===== src/rtl/motor_cmd_ramp.sv =====
// Two-channel slew limiter feeding the motor pulse generator: ramps MC1/MC2 toward latched
// targets once per tick, dwells at neutral on reversal. Optional watchdog: MC_CMD_WATCHDOG_EN.
`timescale 1ns/1ps
module motor_cmd_ramp #(
  parameter int unsigned STEP_CYCLES = 1200000,
  parameter int unsigned STEP_SIZE   = 1,
  parameter int unsigned STOP_CODE   = 16,
  parameter int unsigned DWELL_STEPS = 4,
  parameter int unsigned WDOG_STEPS  = 50
) (
  input  logic       CLK,
  input  logic       RST,
  input  logic       CMD_VALID,
  output logic       CMD_READY,
  input  logic [4:0] CMD_LEFT,
  input  logic [4:0] CMD_RIGHT,
  input  logic       ESTOP,
  output logic [4:0] MC1,
  output logic [4:0] MC2,
  output logic       AT_TARGET,
  output logic       WDOG_TRIP,
  output logic       TICK
);

  localparam int unsigned TCW = (STEP_CYCLES > 1) ? $clog2(STEP_CYCLES) : 1;
  localparam int unsigned DCW = (DWELL_STEPS > 0) ? $clog2(DWELL_STEPS + 1) : 1;

  localparam logic [TCW-1:0] TickLast  = TCW'(STEP_CYCLES - 1);
  localparam logic [4:0]     Stop      = 5'(STOP_CODE);
  localparam logic [5:0]     Step      = 6'(STEP_SIZE);
  localparam logic [DCW-1:0] DwellInit = DCW'(DWELL_STEPS);

  localparam logic [1:0] StRun  = 2'd0;
  localparam logic [1:0] StWdog = 2'd1;
  localparam logic [1:0] StHalt = 2'd2;

  if (STEP_CYCLES < 2 || STEP_SIZE < 1 || STEP_SIZE > 31 || STOP_CODE > 31 ||
      WDOG_STEPS < 1) begin : g_param_check
    $error("motor_cmd_ramp: parameter out of range");
  end

  logic [TCW-1:0]          r_tick_cnt;
  logic                    r_tick;
  logic [1:0]              r_state;
  logic                    r_ready;
  logic [1:0][4:0]         r_cur;
  logic [1:0][4:0]         r_tgt;
  logic [1:0][DCW-1:0]     r_dwell;
  logic [1:0]              r_dir;

  logic                    w_wrap;
  logic                    w_accept;
  logic                    w_ramp;
  logic                    w_fire;
  logic [1:0]              w_state_d;
  logic [1:0][4:0]         w_tgt_d;
  logic [1:0][4:0]         w_cur_d;
  logic [1:0][DCW-1:0]     w_dwell_d;
  logic [1:0]              w_dir_d;
  logic [1:0]              w_rev;
  logic [1:0]              w_keep;
  logic [1:0][4:0]         w_eff;
  logic [1:0][4:0]         w_stepped;

  // Move cur toward eff by at most Step; 6-bit math so nothing wraps past 0 or 31.
  function automatic logic [4:0] f_step(input logic [4:0] cur, input logic [4:0] eff);
    logic [5:0] c6;
    logic [5:0] e6;
    logic [5:0] s6;
    c6 = {1'b0, cur};
    e6 = {1'b0, eff};
    s6 = c6;
    if (c6 < e6) begin
      s6 = ((c6 + Step) >= e6) ? e6 : (c6 + Step);
    end else if (c6 > e6) begin
      s6 = (c6 < (e6 + Step)) ? e6 : (c6 - Step);
    end
    return s6[4:0];
  endfunction

  assign w_wrap   = (r_tick_cnt == TickLast);
  assign w_accept = CMD_VALID && r_ready && !ESTOP;
  assign w_ramp   = w_wrap && ((r_state == StRun) || (r_state == StWdog));

  always_ff @(posedge CLK) begin
    if (RST) begin
      r_tick_cnt <= '0;
      r_tick     <= 1'b0;
    end else begin
      r_tick_cnt <= w_wrap ? '0 : r_tick_cnt + TCW'(1);
      r_tick     <= w_wrap;
    end
  end

`ifdef MC_CMD_WATCHDOG_EN
  localparam int unsigned WCW = $clog2(WDOG_STEPS + 1);
  localparam logic [WCW-1:0] WdogMax = WCW'(WDOG_STEPS);

  logic [WCW-1:0] r_wdog_cnt;
  logic [WCW-1:0] w_wdog_inc;
  logic           r_wdog_trip;

  assign w_wdog_inc = (r_wdog_cnt == WdogMax) ? r_wdog_cnt : r_wdog_cnt + WCW'(1);
  // An accept on the firing tick wins, so the watchdog never fires that edge.
  assign w_fire = (r_state == StRun) && w_wrap && !w_accept && !ESTOP &&
                  (w_wdog_inc == WdogMax);

  always_ff @(posedge CLK) begin
    if (RST) begin
      r_wdog_cnt  <= '0;
      r_wdog_trip <= 1'b0;
    end else begin
      if (ESTOP || (r_state == StHalt) || w_accept) begin
        r_wdog_cnt <= '0;
      end else if ((r_state == StRun) && w_wrap) begin
        r_wdog_cnt <= w_wdog_inc;
      end
      if (w_accept) begin
        r_wdog_trip <= 1'b0;
      end else if (w_fire) begin
        r_wdog_trip <= 1'b1;
      end
    end
  end

  assign WDOG_TRIP = r_wdog_trip;
`else
  assign w_fire    = 1'b0;
  assign WDOG_TRIP = 1'b0;
`endif

  always_comb begin
    w_state_d = r_state;
    w_tgt_d   = r_tgt;
    if (ESTOP) begin
      w_state_d = StHalt;
      w_tgt_d   = {Stop, Stop};
    end else if (r_state == StHalt) begin
      w_state_d = StRun;
    end else if (w_accept) begin
      w_state_d = StRun;
      w_tgt_d   = {CMD_RIGHT, CMD_LEFT};
    end else if (w_fire) begin
      w_state_d = StWdog;
      w_tgt_d   = {Stop, Stop};
    end
  end

  always_comb begin
    for (int c = 0; c < 2; c++) begin
      w_rev[c] = ((r_cur[c] > Stop) && (w_tgt_d[c] < Stop)) ||
                 ((r_cur[c] < Stop) && (w_tgt_d[c] > Stop));
      w_eff[c]     = w_rev[c] ? Stop : w_tgt_d[c];
      w_stepped[c] = f_step(r_cur[c], w_eff[c]);
      // Dwell survives a retarget only if the new target keeps the pending direction.
      w_keep[c]    = r_dir[c] ? (w_tgt_d[c] > Stop) : (w_tgt_d[c] < Stop);
    end
  end

  always_comb begin
    w_cur_d   = r_cur;
    w_dwell_d = r_dwell;
    w_dir_d   = r_dir;
    for (int c = 0; c < 2; c++) begin
      if (ESTOP) begin
        w_cur_d[c]   = Stop;
        w_dwell_d[c] = '0;
      end else if ((r_dwell[c] != '0) && !w_keep[c]) begin
        w_dwell_d[c] = '0;
      end else if (w_ramp) begin
        if (r_dwell[c] != '0) begin
          w_dwell_d[c] = r_dwell[c] - DCW'(1);
        end else begin
          w_cur_d[c] = w_stepped[c];
          if (w_rev[c] && (w_stepped[c] == Stop)) begin
            w_dwell_d[c] = DwellInit;
            w_dir_d[c]   = (w_tgt_d[c] > Stop);
          end
        end
      end
    end
  end

  always_ff @(posedge CLK) begin
    if (RST) begin
      r_state <= StRun;
      r_ready <= 1'b0;
      r_cur   <= {Stop, Stop};
      r_tgt   <= {Stop, Stop};
      r_dwell <= '0;
      r_dir   <= '0;
    end else begin
      r_state <= w_state_d;
      r_ready <= (w_state_d != StHalt);
      r_cur   <= w_cur_d;
      r_tgt   <= w_tgt_d;
      r_dwell <= w_dwell_d;
      r_dir   <= w_dir_d;
    end
  end

  assign CMD_READY = r_ready;
  assign MC1       = r_cur[0];
  assign MC2       = r_cur[1];
  assign TICK      = r_tick;
  assign AT_TARGET = (r_cur == r_tgt) && (r_dwell[0] == '0) && (r_dwell[1] == '0);

endmodule


===== config.mk =====
export PLATFORM = ihp-sg13g2
export DESIGN_NAME = motor_cmd_ramp
export DESIGN_NICKNAME = d
export VERILOG_FILES = /design/src/rtl/motor_cmd_ramp.sv
export SDC_FILE = /design/constraint.sdc
export NUM_CORES = 1
export LEC_CHECK = 0
export BUFFER_PORTS_ARGS = -buffer_cell sg13g2_buf_2
export CAP_MARGIN = 20
export CORE_UTILIZATION = 30
export CTS_BUF_LIST = sg13g2_buf_16
export DETAILED_ROUTE_END_ITERATION = 10
export SYNTH_ARGS = -nofsm -noshare
export SYNTH_HDL_FRONTEND = slang
export SYNTH_SLANG_ARGS = --single-unit

===== constraint.sdc =====
create_clock -name CLK -period 4.8 [get_ports CLK]
set_clock_uncertainty 0.1 [all_clocks]
set_input_delay 0.72 -clock CLK [delete_from_list [all_inputs] [get_ports CLK]]
set_output_delay 0.72 -clock CLK [all_outputs]
set_load 0.02 [all_outputs]

# Word-level counts from Yosys, hierarchy flattened
# Index checks and enable logic that the tools add are counted.
# op_classes
addsub,9
order_cmp,16
n_eq_ne,7
muxes,22
n_bitwise,5
reduce_logical,36
# op_table
op,n
$mux 5,10
$mux 10,3
$add 5x1->6 const B,4
$add 21x1->21 const B,1
$eq 21x21->1 const B,1
$gt 5x5->1 const B,4
$lt 5x5->1 const B,4
$logic_and 1x1->1,13
$ge 6x5->1,2
$lt 5x6->1,2
$mux 3,4
$eq 10x10->1,1
$eq 5x5->1 const B,2
$gt 5x5->1,2
$lt 5x5->1,2
$reduce_and 5->1,2
$sub 5x1->5 const B,2
$logic_not 3->1,2
$mux 2,3
$reduce_and 3->1,2
$reduce_bool 3->1,2
$reduce_or 3->1,2
$sub 3x1->3 const B,2
$not 1->1,5
other kinds (10),18
# totals
ff_bits,53
input_bits,14
output_inout_bits,14
wordCells,107

# Depth between registers and ports, before layout
# Gate-level depths: netlist (run 1).
# logic_depth
ltp_word,18
ltp_mapped,14
ltp_nobuf,11

# Least setup slack after synthesis (run 1)
# OpenSTA, ideal clock, no wires.
# synth_timing
path_kind,input to register
startpoint,input port CMD_VALID
endpoint,register r_dwell[5] in the netlist's numbering
setup_ns,0.127
arrival_time_ns,2.323
t_required_ns,4.573
setup_slack_ns,2.250
stages,13
n_path_buf,2
cell_sequence,and2_2 -> buf_8 -> nand3_1 -> buf_2 -> and2_1 -> or4_1 -> a21o_1 -> a221oi_1 -> nor2_1 -> a21oi_1 -> mux2_1 -> or4_1 -> o21ai_1
# synth_via
elab_chain_cells,18
word_cells_on_any_way,28
classes_between,add/sub: 1; order compare: 6; eq/ne: 1; mux: 9; reduce/logical: 11
# synth_rtl
element,line_no,text
"start, declared",13,"input logic CMD_VALID,"
$logic_and 1x1->1 (*) (2 in a row),82,assign w_accept = CMD_VALID && r_ready && !ESTOP;
$mux 10 (*),140,end else if (w_accept) begin
$mux 10 (*),138,end else if (r_state == StHalt) begin
$mux 10 (*),135,if (ESTOP) begin
$lt 5x5->1 or $gt 5x5->1 (tied branches),"151, 156, 152",
"$logic_and 1x1->1, on equally long branches","151, 152",
$logic_or 1x1->1,151,w_rev[c] = ((r_cur[c] > Stop) && (w_tgt_d[c] < Stop)) ||
$mux 5,153,w_eff[c] = w_rev[c] ? Stop : w_tgt_d[c];
$add 5x1->6,76,s6 = (c6 < (e6 + Step)) ? e6 : (c6 - Step);
$lt 5x6->1,76,
$mux 5,76,
$mux 5,75,end else if (c6 > e6) begin
$mux 5,73,if (c6 < e6) begin
$eq 5x5->1,175,if (w_rev[c] && (w_stepped[c] == Stop)) begin
$logic_and 1x1->1,175,
$reduce_bool 2->1 (no line),--,
$reduce_and 2->1 (no line),--,
"end signal, assigned",197,r_dwell <= w_dwell_d;
"end, declared",48,logic [1:0][DCW-1:0] r_dwell;
# Every way passes the cells marked *; elsewhere a longest branch is shown, timed or not.
# A chain may end at the register's enable or synchronous reset.

# Final worst setup path (run 1)
# layout_timing
startpoint,input port CMD_VALID
endpoint,register r_dir[0]
# layout_via
elab_chain_cells,17
word_cells_on_any_way,27
classes_between,add/sub: 1; order compare: 6; eq/ne: 1; mux: 9; bitwise: 1; reduce/logical: 9
# layout_rtl
element,line_no,text
$logic_and 1x1->1 (*) (2 in a row),82,
$mux 10 (*),140,
$mux 10 (*),138,
$mux 10 (*),135,
$lt 5x5->1 or $gt 5x5->1 (tied branches),--,
"$logic_and 1x1->1, on equally long branches","151, 152",
$logic_or 1x1->1,151,
$mux 5,153,
$add 5x1->6,76,
$lt 5x6->1,76,
$mux 5,76,
$mux 5,75,
$mux 5,73,
$eq 5x5->1,175,
$logic_and 1x1->1,175,
$reduce_and 5->1 (no line),--,
"end signal, assigned",198,r_dir <= w_dir_d;
"end, declared",49,logic [1:0] r_dir;
# Marks and branches as above.

==> impl_metrics.json, run 1 <==
{
  "path_cells": "buf_2 -> nand2_2 -> buf_1 -> buf_1 -> nor4_1 -> o21ai_1 -> xnor2_1 -> nand2_1 -> o21ai_1 -> nand2_1 -> and3_1 -> a221oi_1 -> nand3b_1 -> mux2_1",
  "wire_per_inst_um": 24.81,
  "post-dp-hpwl_mm": 12.98,
  "seq_power_share_pct": 56.0,
  "yosys_most_used_dff": "dfrbpq_1",
  "rsz0062_at_grt": "no",
  "setup.worst_path.start": "CMD_VALID",
  "grt_start_max_net_pins": 9,
  "finalHoldViolCount": 0,
  "grt_overflow": 0,
  "path_clk_slew_ns": 0.02,
  "synth_largest_area_cell": "dfrbpq_1",
  "via_count": 4299,
  "synth_top_area_share_pct": 32.48,
  "tritoncts": "built",
  "avgSynthCellArea_um2": 13.48,
  "post-cts-setup-buffers": 0,
  "setup_viol": 0,
  "hp-class": "reg2reg",
  "ys_seq_area_share_pct": 32.48,
  "power.share.switching_pct": 16.59,
  "clockRootBuffer": "buf_16",
  "grt_first_pass_wirelength_mm": 26.51,
  "tightest_slew_ns": 0.4069,
  "path_buf_inv": 3,
  "drc": 0,
  "power_mw": 1.073,
  "pre_cts_ws_ns": 1.471,
  "ys_top_cells_by_count": "68 x nor2_1, 53 x a21oi_1, 53 x dfrbpq_1",
  "antenna_left": 0,
  "critPathRequiredTime_ns": 4.75,
  "drv_fanout": 0,
  "finalWirelength_mm": 16.60,
  "diodes": 0,
  "grt_pass1_vias": 4229,
  "htree_levels": 3,
  "drive_gt1_share_pct": 7.773,
  "cp.depth": 14,
  "gp_congestion": 0.4626,
  "r2r_end": "r_dir[0]",
  "instances_no_fill": 669,
  "yosysMostFrequentCell": "nor2_1",
  "maxCapViolCount": 0,
  "cts_hold_buf": 0,
  "pwr-share-comb_pct": 5.9,
  "dieHeight_um": 198.2,
  "numCtsBuffers": 9,
  "nWellTaps": 0,
  "fp-row-count": 42,
  "utilization_pct": 33.59,
  "setup_tns_ns": 0,
  "powerDensity_mw_per_mm2": 123.7,
  "p_sw_uw": 178.0,
  "slew-limit-headroom_pct": 83.77,
  "setup_slack_ns": 1.553,
  "r2r_setup_slack_ns": 1.95,
  "setup.worst_path.class": "in2reg",
  "netlist_instances": 593,
  "min_period_ns": 3.247,
  "yosys_register_bits": 53,
  "cp_top_family": "simple AND/OR/NAND/NOR gates",
  "cpPeakStageDelay_ns": 0.35,
  "status": "finished, final reports clean",
  "power_frac_clock_pct": 38.1,
  "core_area_mm2": 0.02583,
  "fmax_mhz": 307.9,
  "first_pass_iters": 4,
  "grt_use_total_pct": 5.695,
  "reg2regPathDepth": 13,
  "fin_nets": 682,
  "crit_path_end_kind": "flop",
  "die_area_mm2": 0.03930,
  "clockBufferDepth": 2,
  "placedCellCount": 657,
  "synthToLayoutAreaGrowth_pct": 8.534,
  "ios": 28,
  "internal_power_uw": 894.0,
  "n_fill_cell": 1761,
  "crit_path_end": "r_dir[0]",
  "syn_area_mm2": 0.007994,
  "ctsResizeCount": 0,
  "max-vdd-ir-drop_v": 0.002488,
  "cp.arrival_ns": 3.20,
  "drt-initial-drc-count": 252,
  "period_share_pct": 67.65,
  "timing.rr.start": "CMD_READY",
  "dieWidth_um": 198.2,
  "insertion_delay_ns": 0.17,
  "synth_warnings": 1,
  "port-buffer-count": 26,
  "synth.distinct_cells": 43,
  "antenna_found_initial": 0,
  "start_kind": "primary input",
  "leakagePower_nw": 1096,
  "start_util_pct": 30.95,
  "via_per_inst": 6.426,
  "crit_fanout": 8,
  "ys_top_cells_by_area": "dfrbpq_1 32%, nor2_1 6.2%, a21oi_1 6.0%",
  "cts_sinks": 53,
  "drv_slew": 0,
  "slowest_stage": "nor4_1"
}
worst min path at each step:
stage             startpoint             to  slack (ns)  cells after the start
2_1_floorplan  r_tick_cnt[0]  r_tick_cnt[0]        0.17                      1
6_report       r_tick_cnt[0]  r_tick_cnt[0]        0.19                      1
3_5_place_dp   r_tick_cnt[0]  r_tick_cnt[0]        0.20                      1
3_3_place_gp   r_tick_cnt[0]  r_tick_cnt[0]        0.19                      1
5_1_grt           r_state[0]     r_state[0]        0.23                      1
4_1_cts        r_tick_cnt[0]  r_tick_cnt[0]        0.20                      1
cell families after synthesis:
| family | share of synthesized area [%] |
|---|---|
| XOR/XNOR | 7.263 |
| multiplexers | 0.6809 |
| buffers and inverters | 8.966 |
| other | 0.1816 |
| AND/OR/NAND/NOR | 32.71 |
| flip-flops | 32.48 |
| AO/OA/AOI/OAI | 17.72 |
power by group through the flow:
stage	clock network [mW]	logic (mW)	registers, mW
after floorplan	0	0.0513	0.605
after global placement	0	0.0614	0.605
after detailed placement	0	0.0615	0.606
after CTS	0.419	0.0617	0.601
after global routing	0.435	0.0697	0.601
final	0.409	0.0632	0.601
layout by cell type (no fill, tap or decap), drive strengths merged:
cell     n
buf     65
nand3   40
xor2    14
a22oi   11
o21ai   47
nor2b   15
or2     16
nor2    69
nand2b  14
a21oi   55
nand4   21
tiehi   53
and2    14
and3     9
a21o    10
nor4    19
mux2     3
xnor2   26
nand3b   2
a221oi  16
nor3    20
or4      5
and4     1
or3      1
tielo    1
nand2   41
dfrbpq  53
inv     28
sequential cells by signal, indices dropped and copies added (netlist names):
| name | flops |
|---|---|
| r_tgt | 10 |
| r_tick_cnt | 21 |
| r_dir | 2 |
| r_state | 2 |
| MC2 | 5 |
| MC1 | 5 |
| r_dwell | 6 |
| CMD_READY | 1 |
| TICK | 1 |
worst register-to-register path: cells and delay by family, from the launching register on:
kind                      cells  stage delay [ns]
and+or+nand+nor               6             1.08
muxes                         1             0.17
xor gates and xnor gates      1             0.15
buffers and inverters         2             0.36
AOI/OAI and AO/OA             3             0.71
DFF                           1             0.20
routing by layer:
metal,up-vias,GRT usage (%),wire [um]
Metal5,-,0,0
Metal4,0,0.05640,719
Metal3,136,9.477,7596
Metal2,1943,13.66,8279
Metal1,2220,-,-
cell type report:
| class | instances | area, um^2 | area share (%) |
|---|---|---|---|
| Sequential cell | 53 | 2596 | 29.92 |
| Clock inverter | 3 | 16.33 | 0.1882 |
| Inverter | 25 | 143.3 | 1.652 |
| Multi-Input combinational cell | 469 | 4667 | 53.79 |
| Tie cell | 54 | 391.9 | 4.517 |
| Clock buffer | 9 | 408.2 | 4.705 |
| Timing Repair Buffer | 56 | 453.6 | 5.228 |
stage by stage:
step                hold WS (ns)  instance area, um^2
finish                    0.1929                 8676
global placement          0.1903                 8252
global route              0.2271                 8676
floorplan                 0.1704                 8372
CTS                       0.2012                 8676
detailed placement        0.1957                 8252
No activity file was read; power rests on OpenSTA's default activity.
==> run 2, diff against run 1 <==
ABC_AREA = 1   (was not set)
clock period = 2.8 ns   (was 4.8 ns; I/O delays follow)
==> run 2 against run 1 <==
  * Setup slack got worse by 1.3 ns
  * First-iteration DRC count decreased by 49%
  * Core utilization grew 2.3 points
  * Routed wire length fell by 26%
  * Sequential power grew 71%
  * Register-to-register slack worse by 1.6 ns
  * Sequential share of layout area grew 2.6 points
  * Combinational power is 65% higher
  * Area after synthesis shrank 14%
  * Die area decreased by 11%
  * Design area down 7.9%
  * Clock-buffer cell count unchanged
  * Largest power group unchanged
  * Highest routed layer unchanged
==> impl_metrics.json, run 2 <==
{
  "slew-limit-headroom_pct": 80.87,
  "path_buf_inv": 3,
  "gp_congestion": 0.4392,
  "instances_no_fill": 658,
  "tightest_slew_ns": 0.4798,
  "grt_start_max_net_pins": 9,
  "synthToLayoutAreaGrowth_pct": 15.78,
  "numCtsBuffers": 9,
  "setup_slack_ns": 0.2629,
  "ys_top_cells_by_area": "dfrbpq_1 38%, nand2_1 10%, nor2_1 8.3%",
  "path_common_cell": "nand2_2",
  "grt_pass1_vias": 3562,
  "cpPeakStageDelay_ns": 0.15,
  "status": "finished, final reports clean",
  "via_count": 3518,
  "maxCapViolCount": 0,
  "setup.worst_path.class": "in2reg",
  "tritoncts": "built",
  "dieHeight_um": 186.7,
  "clockRootBuffer": "buf_16",
  "cp.arrival_ns": 2.48,
  "path_cells": "buf_2 -> nand2_2 -> nor2_2 -> buf_2 -> nand2_1 -> nand2_1 -> a21o_1 -> nand2_1 -> nand2_2 -> nand2_2 -> nand2_2 -> o21ai_1 -> nor2_2 -> nand3_1 -> buf_4 -> o21ai_1 -> nand2_1 -> nor2b_1 -> nor2_1 -> nand2_1 -> nand2_2 -> nand2_2 -> nand2b_1 -> nor2b_2",
  "avgSynthCellArea_um2": 12.21,
  "fp-row-count": 39,
  "regMostFlops": "r_tick_cnt",
  "yosys_most_used_dff": "dfrbpq_1",
  "first_pass_iters": 4,
  "crit_path_end_kind": "flop",
  "grt_overflow": 0,
  "rsz0062_at_grt": "no",
  "syn_area_mm2": 0.006900,
  "wire_per_inst_um": 18.75,
  "antenna_found_initial": 0,
  "max-vdd-ir-drop_v": 0.002547,
  "start_kind": "primary input",
  "synthSimpleGateAreaFrac_pct": 41.05,
  "leakagePower_nw": 915.0,
  "final_common_cell": "nand2_1",
  "synth-xor-area-share_pct": 3.576,
  "die_area_mm2": 0.03484,
  "synthMuxAreaShare_pct": 0,
  "htree_levels": 3,
  "finalWirelength_mm": 12.34,
  "cts_sinks": 53,
  "diodes": 0,
  "pre_cts_ws_ns": 0.05656,
  "synth_top_area_share_pct": 37.63,
  "insertion_delay_ns": 0.16,
  "drt-initial-drc-count": 128,
  "fmax_mhz": 394.2,
  "ios": 28,
  "port-buffer-count": 26,
  "synth_largest_area_cell": "dfrbpq_1",
  "setup_viol": 0,
  "critPathRequiredTime_ns": 2.74,
  "mostFrequentLayoutCells": "97 x nand2_1, 79 x nor2_1, 73 x inv_1",
  "ys_top_cells_by_count": "97 x nand2_1, 79 x nor2_1, 70 x inv_1",
  "yosysMostFrequentCell": "nand2_1",
  "placedCellCount": 643,
  "fin_nets": 671,
  "path_clk_slew_ns": 0.02,
  "min_period_ns": 2.537,
  "start_util_pct": 30.96,
  "synth_warnings": 1,
  "drv_slew": 0,
  "drc": 0,
  "ys_seq_area_share_pct": 37.63,
  "netlist_instances": 565,
  "setup_tns_ns": 0,
  "synth_comb_area_leader": "simple AND/OR/NAND/NOR gates",
  "post-dp-hpwl_mm": 9.954,
  "largest_reg_flops": 21,
  "hp-class": "reg2reg",
  "synth_compound_area_share_pct": 8.887,
  "antenna_left": 0,
  "via_per_inst": 5.347,
  "drive_gt1_share_pct": 15.65,
  "crit_fanout": 8,
  "nWellTaps": 0,
  "top_regs": "r_tick_cnt: 21 flops, r_tgt: 10 flops, r_dwell: 6 flops",
  "clockBufferDepth": 2,
  "whs_ns": 0.1654,
  "core_area_mm2": 0.02229,
  "drv_fanout": 0,
  "slowest_stage": "a21o_1",
  "cp_top_family": "simple AND/OR/NAND/NOR gates",
  "synth.distinct_cells": 30,
  "grt_use_total_pct": 4.933,
  "dieWidth_um": 186.7,
  "period_share_pct": 90.61,
  "cts_hold_buf": 0,
  "powerDensity_mw_per_mm2": 228.4,
  "grt_first_pass_wirelength_mm": 20.02,
  "yosys_register_bits": 53,
  "finalHoldViolCount": 0
}
[run 2: changes by cell type after synthesis, moves of 15 or more]
cell      previous run  this run
nand4_1             21         6
o21ai_1             47        26
inv_1               21        70
nand2_2              2        26
a221oi_1            16         0
a21oi_1             53        35
nor2_2               1        17
or2_1               16         0
nand2_1             39        97
[run 2: area by class of cell]
cell class	count	area (um^2)
multi-input combinational	413	3692
sequential	53	2596
timing repair buffer	46	422.8
tie	54	391.9
clock inverter	3	16.33
inverter	80	460.9
fill	1510	14300
clock buffer	9	408.2
[run 2: worst paths after layout]
kind / start / to / slack [ns] / cells past startpoint
setup / recovery: CMD_VALID / r_dwell[1] / 0.26 / 24
hold / removal: r_tick_cnt[0] / r_tick_cnt[0] / 0.17 / 1
setup reg to reg: r_state[1] / r_dwell[1] / 0.36 / 24
hold reg to reg: r_tick_cnt[0] / r_tick_cnt[0] / 0.17 / 1
[run 2: cells by family after synthesis]
kind of cell / Yosys count
AND/OR/NAND/NOR: 330
AO/OA/AOI/OAI: 66
buffers and inverters: 97
XOR/XNOR: 17
flip-flops: 53
other: 2
[run 2: what timing repair did]
item	4_1_cts	5_1_grt
setup endpoints to repair	0	4
setup buffers	0	3
resized for setup	0	0
[run 2: power breakdown]
group	internal (mW)	total, mW	switching [mW]
Combinational	0.0353	0.104	0.0690
Sequential	1.03	1.03	0.00275
Clock	0.470	0.692	0.221
[run 2: layer usage]
metal | vias up | track usage (%) | wire length [um]
Metal1 | 1948 | - | -
Metal2 | 1529 | 11.32 | 6287
Metal3 | 41 | 8.618 | 5784
Metal4 | 0 | 0.03862 | 266
Metal5 | - | 0 | 0
[run 2: per-stage QoR]
stage / cell area, um^2 / power (mW) / util (%)
floorplan: 7278 / 1.110 / -
global placement: 7533 / 1.138 / 33.80
detailed placement: 7533 / 1.138 / 33.80
CTS: 7958 / 1.836 / 35.70
global route: 7989 / 1.883 / 35.84
finish: 7989 / 1.825 / 35.84
==> run 3, diff against run 2 <==
CORE_UTILIZATION = 29   (was 30)
==> run 3 against run 2 <==
  * First-iteration DRC count grew 30%
  * Final cell count increased by 0.15%
  * Clock power barely moved
  * Fmax shrank 0.59%
  * Design area fell by 0.27%
  * Non-clock buffer count up 1
  * Combinational power hardly changed
  * Core utilization is 1.5 points lower
  * Routed wire length decreased by 0.21%
  * Die area rose by 2.8%
  * Power hardly changed
  * Setup slack worse by 0.015 ns
==> impl_metrics.json, run 3 (same netlist as run 2, synthesis figures left out) <==
{
  "r2r_setup_slack_ns": 0.29,
  "period_share_pct": 91.15,
  "nWellTaps": 0,
  "drc": 0,
  "powerDensity_mw_per_mm2": 229.1,
  "min_period_ns": 2.552,
  "post-dp-hpwl_mm": 9.907,
  "power.share.switching_pct": 16.16,
  "start_util_pct": 29.71,
  "diodes": 0,
  "ios": 28,
  "via_per_inst": 5.390,
  "dieWidth_um": 189.3,
  "port-buffer-count": 26,
  "drt-initial-drc-count": 166,
  "setup_tns_ns": 0,
  "hp-class": "reg2reg",
  "first_pass_iters": 4,
  "dieHeight_um": 189.3,
  "slew-limit-headroom_pct": 84.53,
  "cts_sinks": 53,
  "status": "finished, final reports clean",
  "internal_power_mw": 1.530,
  "top_regs": "r_tick_cnt: 21 flops, r_tgt: 10 flops, r_dwell: 6 flops",
  "start_kind": "primary input",
  "fp-row-count": 40,
  "die_area_mm2": 0.03582,
  "regMostFlops": "r_tick_cnt",
  "path_clk_slew_ns": 0.02,
  "p_sw_uw": 294.9,
  "grt_pass1_vias": 3511,
  "max-vdd-ir-drop_v": 0.004966,
  "grt_first_pass_wirelength_mm": 20.10,
  "multi_input_area_mm2": 0.003703,
  "mostFrequentLayoutCells": "96 x nand2_1, 78 x nor2_1, 73 x inv_1",
  "drive_gt1_share_pct": 15.63,
  "setup_slack_ns": 0.2478,
  "instances_no_fill": 659,
  "finalWirelength_mm": 12.31,
  "crit_path_end_kind": "flop",
  "power_frac_clock_pct": 38.1,
  "fmax_mhz": 391.8,
  "r2r_end": "r_dwell[1]",
  "grt_start_max_net_pins": 9,
  "whs_ns": 0.1716,
  "crit_fanout": 8,
  "numCtsBuffers": 9,
  "rsz0062_at_grt": "no",
  "htree_levels": 3,
  "final_common_cell": "nand2_1",
  "seq_power_share_pct": 56.4,
  "maxCapViolCount": 0,
  "antenna_left": 0,
  "placedCellCount": 645,
  "tightest_slew_ns": 0.3879,
  "setup_viol": 0,
  "cp.arrival_ns": 2.50,
  "timing.rr.start": "CMD_READY",
  "reg2regPathDepth": 26,
  "finalHoldViolCount": 0,
  "via_count": 3552,
  "clockBufferDepth": 2,
  "grt_overflow": 0,
  "pwr-share-comb_pct": 5.6,
  "setup.worst_path.start": "CMD_VALID",
  "leakagePower_nw": 980.5,
  "gp_congestion": 0.4605,
  "core_area_mm2": 0.02322,
  "critPathRequiredTime_ns": 2.75,
  "tritoncts": "built",
  "antenna_found_initial": 0,
  "regArea_mm2": 0.002596,
  "drv_slew": 0,
  "synthToLayoutAreaGrowth_pct": 15.46,
  "drv_fanout": 0,
  "setup.worst_path.class": "in2reg",
  "n_fill_cell": 1555,
  "clockRootBuffer": "buf_16",
  "wire_per_inst_um": 18.68,
  "pre_cts_ws_ns": 0.07036,
  "grt_use_total_pct": 4.802,
  "crit_path_end": "r_dwell[1]",
  "fin_nets": 672,
  "largest_reg_flops": 21,
  "insertion_delay_ns": 0.17
}
==> run 3: cell types whose count changed in the layout (fill, tap and decap cells not counted), sizes merged <==
| cell | previous run | this run |
|---|---|---|
| buf | 55 | 56 |
==> run 3: per-stage QoR <==
stage	cell area [um^2]	power (mW)	utilization [%]
4_1_cts	7940	1.836	34.19
3_3_place_gp	7515	1.136	32.36
6_report	7967	1.825	34.30
5_1_grt	7967	1.878	34.30
2_1_floorplan	7278	1.110	-
3_5_place_dp	7515	1.136	32.36
==> run 3: layout make-up <==
cell class              instances  area share (%)
clock buffers                   9           5.124
clock inverters                 3          0.2050
inverters                      80           5.785
multi-input cells             413           46.48
flip-flops and latches         53           32.59
tie cells                      54           4.919
repair buffers                 47           4.896
==> run 3: power by group through the flow <==
| stage | logic (mW) | registers [mW] | clock network, mW |
|---|---|---|---|
| after global routing | 0.116 | 1.03 | 0.733 |
| after CTS | 0.0998 | 1.03 | 0.708 |
| after floorplan | 0.0737 | 1.04 | 0 |
| after global placement | 0.0995 | 1.04 | 0 |
| after detailed placement | 0.0992 | 1.04 | 0 |
| final | 0.102 | 1.03 | 0.695 |
==> run 3: metal layers <==
metal	global-route usage, %	up-vias	wire [um]
Metal1	-	1950	-
Metal2	11.43	1560	6422
Metal3	8.113	42	5708
Metal4	0	0	181
Metal5	0	-	0
==> run 3: worst max-delay path, cell delays in order <==
cell,delay (ns)
buf_2,0.06
nand2_2,0.08
inv_4,0.05
nand2_2,0.10
buf_1,0.10
nand2_1,0.06
nand2_2,0.08
nor2_1,0.09
nand2_2,0.07
nand2_2,0.05
nand2_2,0.07
nand2_2,0.09
nand2_2,0.10
nand2_2,0.05
inv_1,0.05
nor2_2,0.06
nor2_2,0.05
inv_1,0.05
nand3_1,0.18
o21ai_1,0.14
nand2_1,0.10
nor2_1,0.08
nand2_1,0.10
nand2_2,0.05
nand2_2,0.04
nand2b_1,0.04
nor2b_2,0.09
==> run 3: worst min path at each step <==
stage                              from       endpoint  depth (start not counted)
final                     r_tick_cnt[0]  r_tick_cnt[0]                          1
after global routing      r_tick_cnt[0]  r_tick_cnt[0]                          1
after CTS                 r_tick_cnt[0]  r_tick_cnt[0]                          1
after detailed placement  r_tick_cnt[0]  r_tick_cnt[0]                          1
after global placement    r_tick_cnt[0]  r_tick_cnt[0]                          1
after floorplan           r_tick_cnt[0]  r_tick_cnt[0]                          1
==> run 3: repair_timing <==
item | 4_1_cts | 5_1_grt
hold buffers | 0 | 0
setup buffers | 0 | 2
endpoints found under the setup margin | 0 | 3
gates resized for setup | 0 | 3
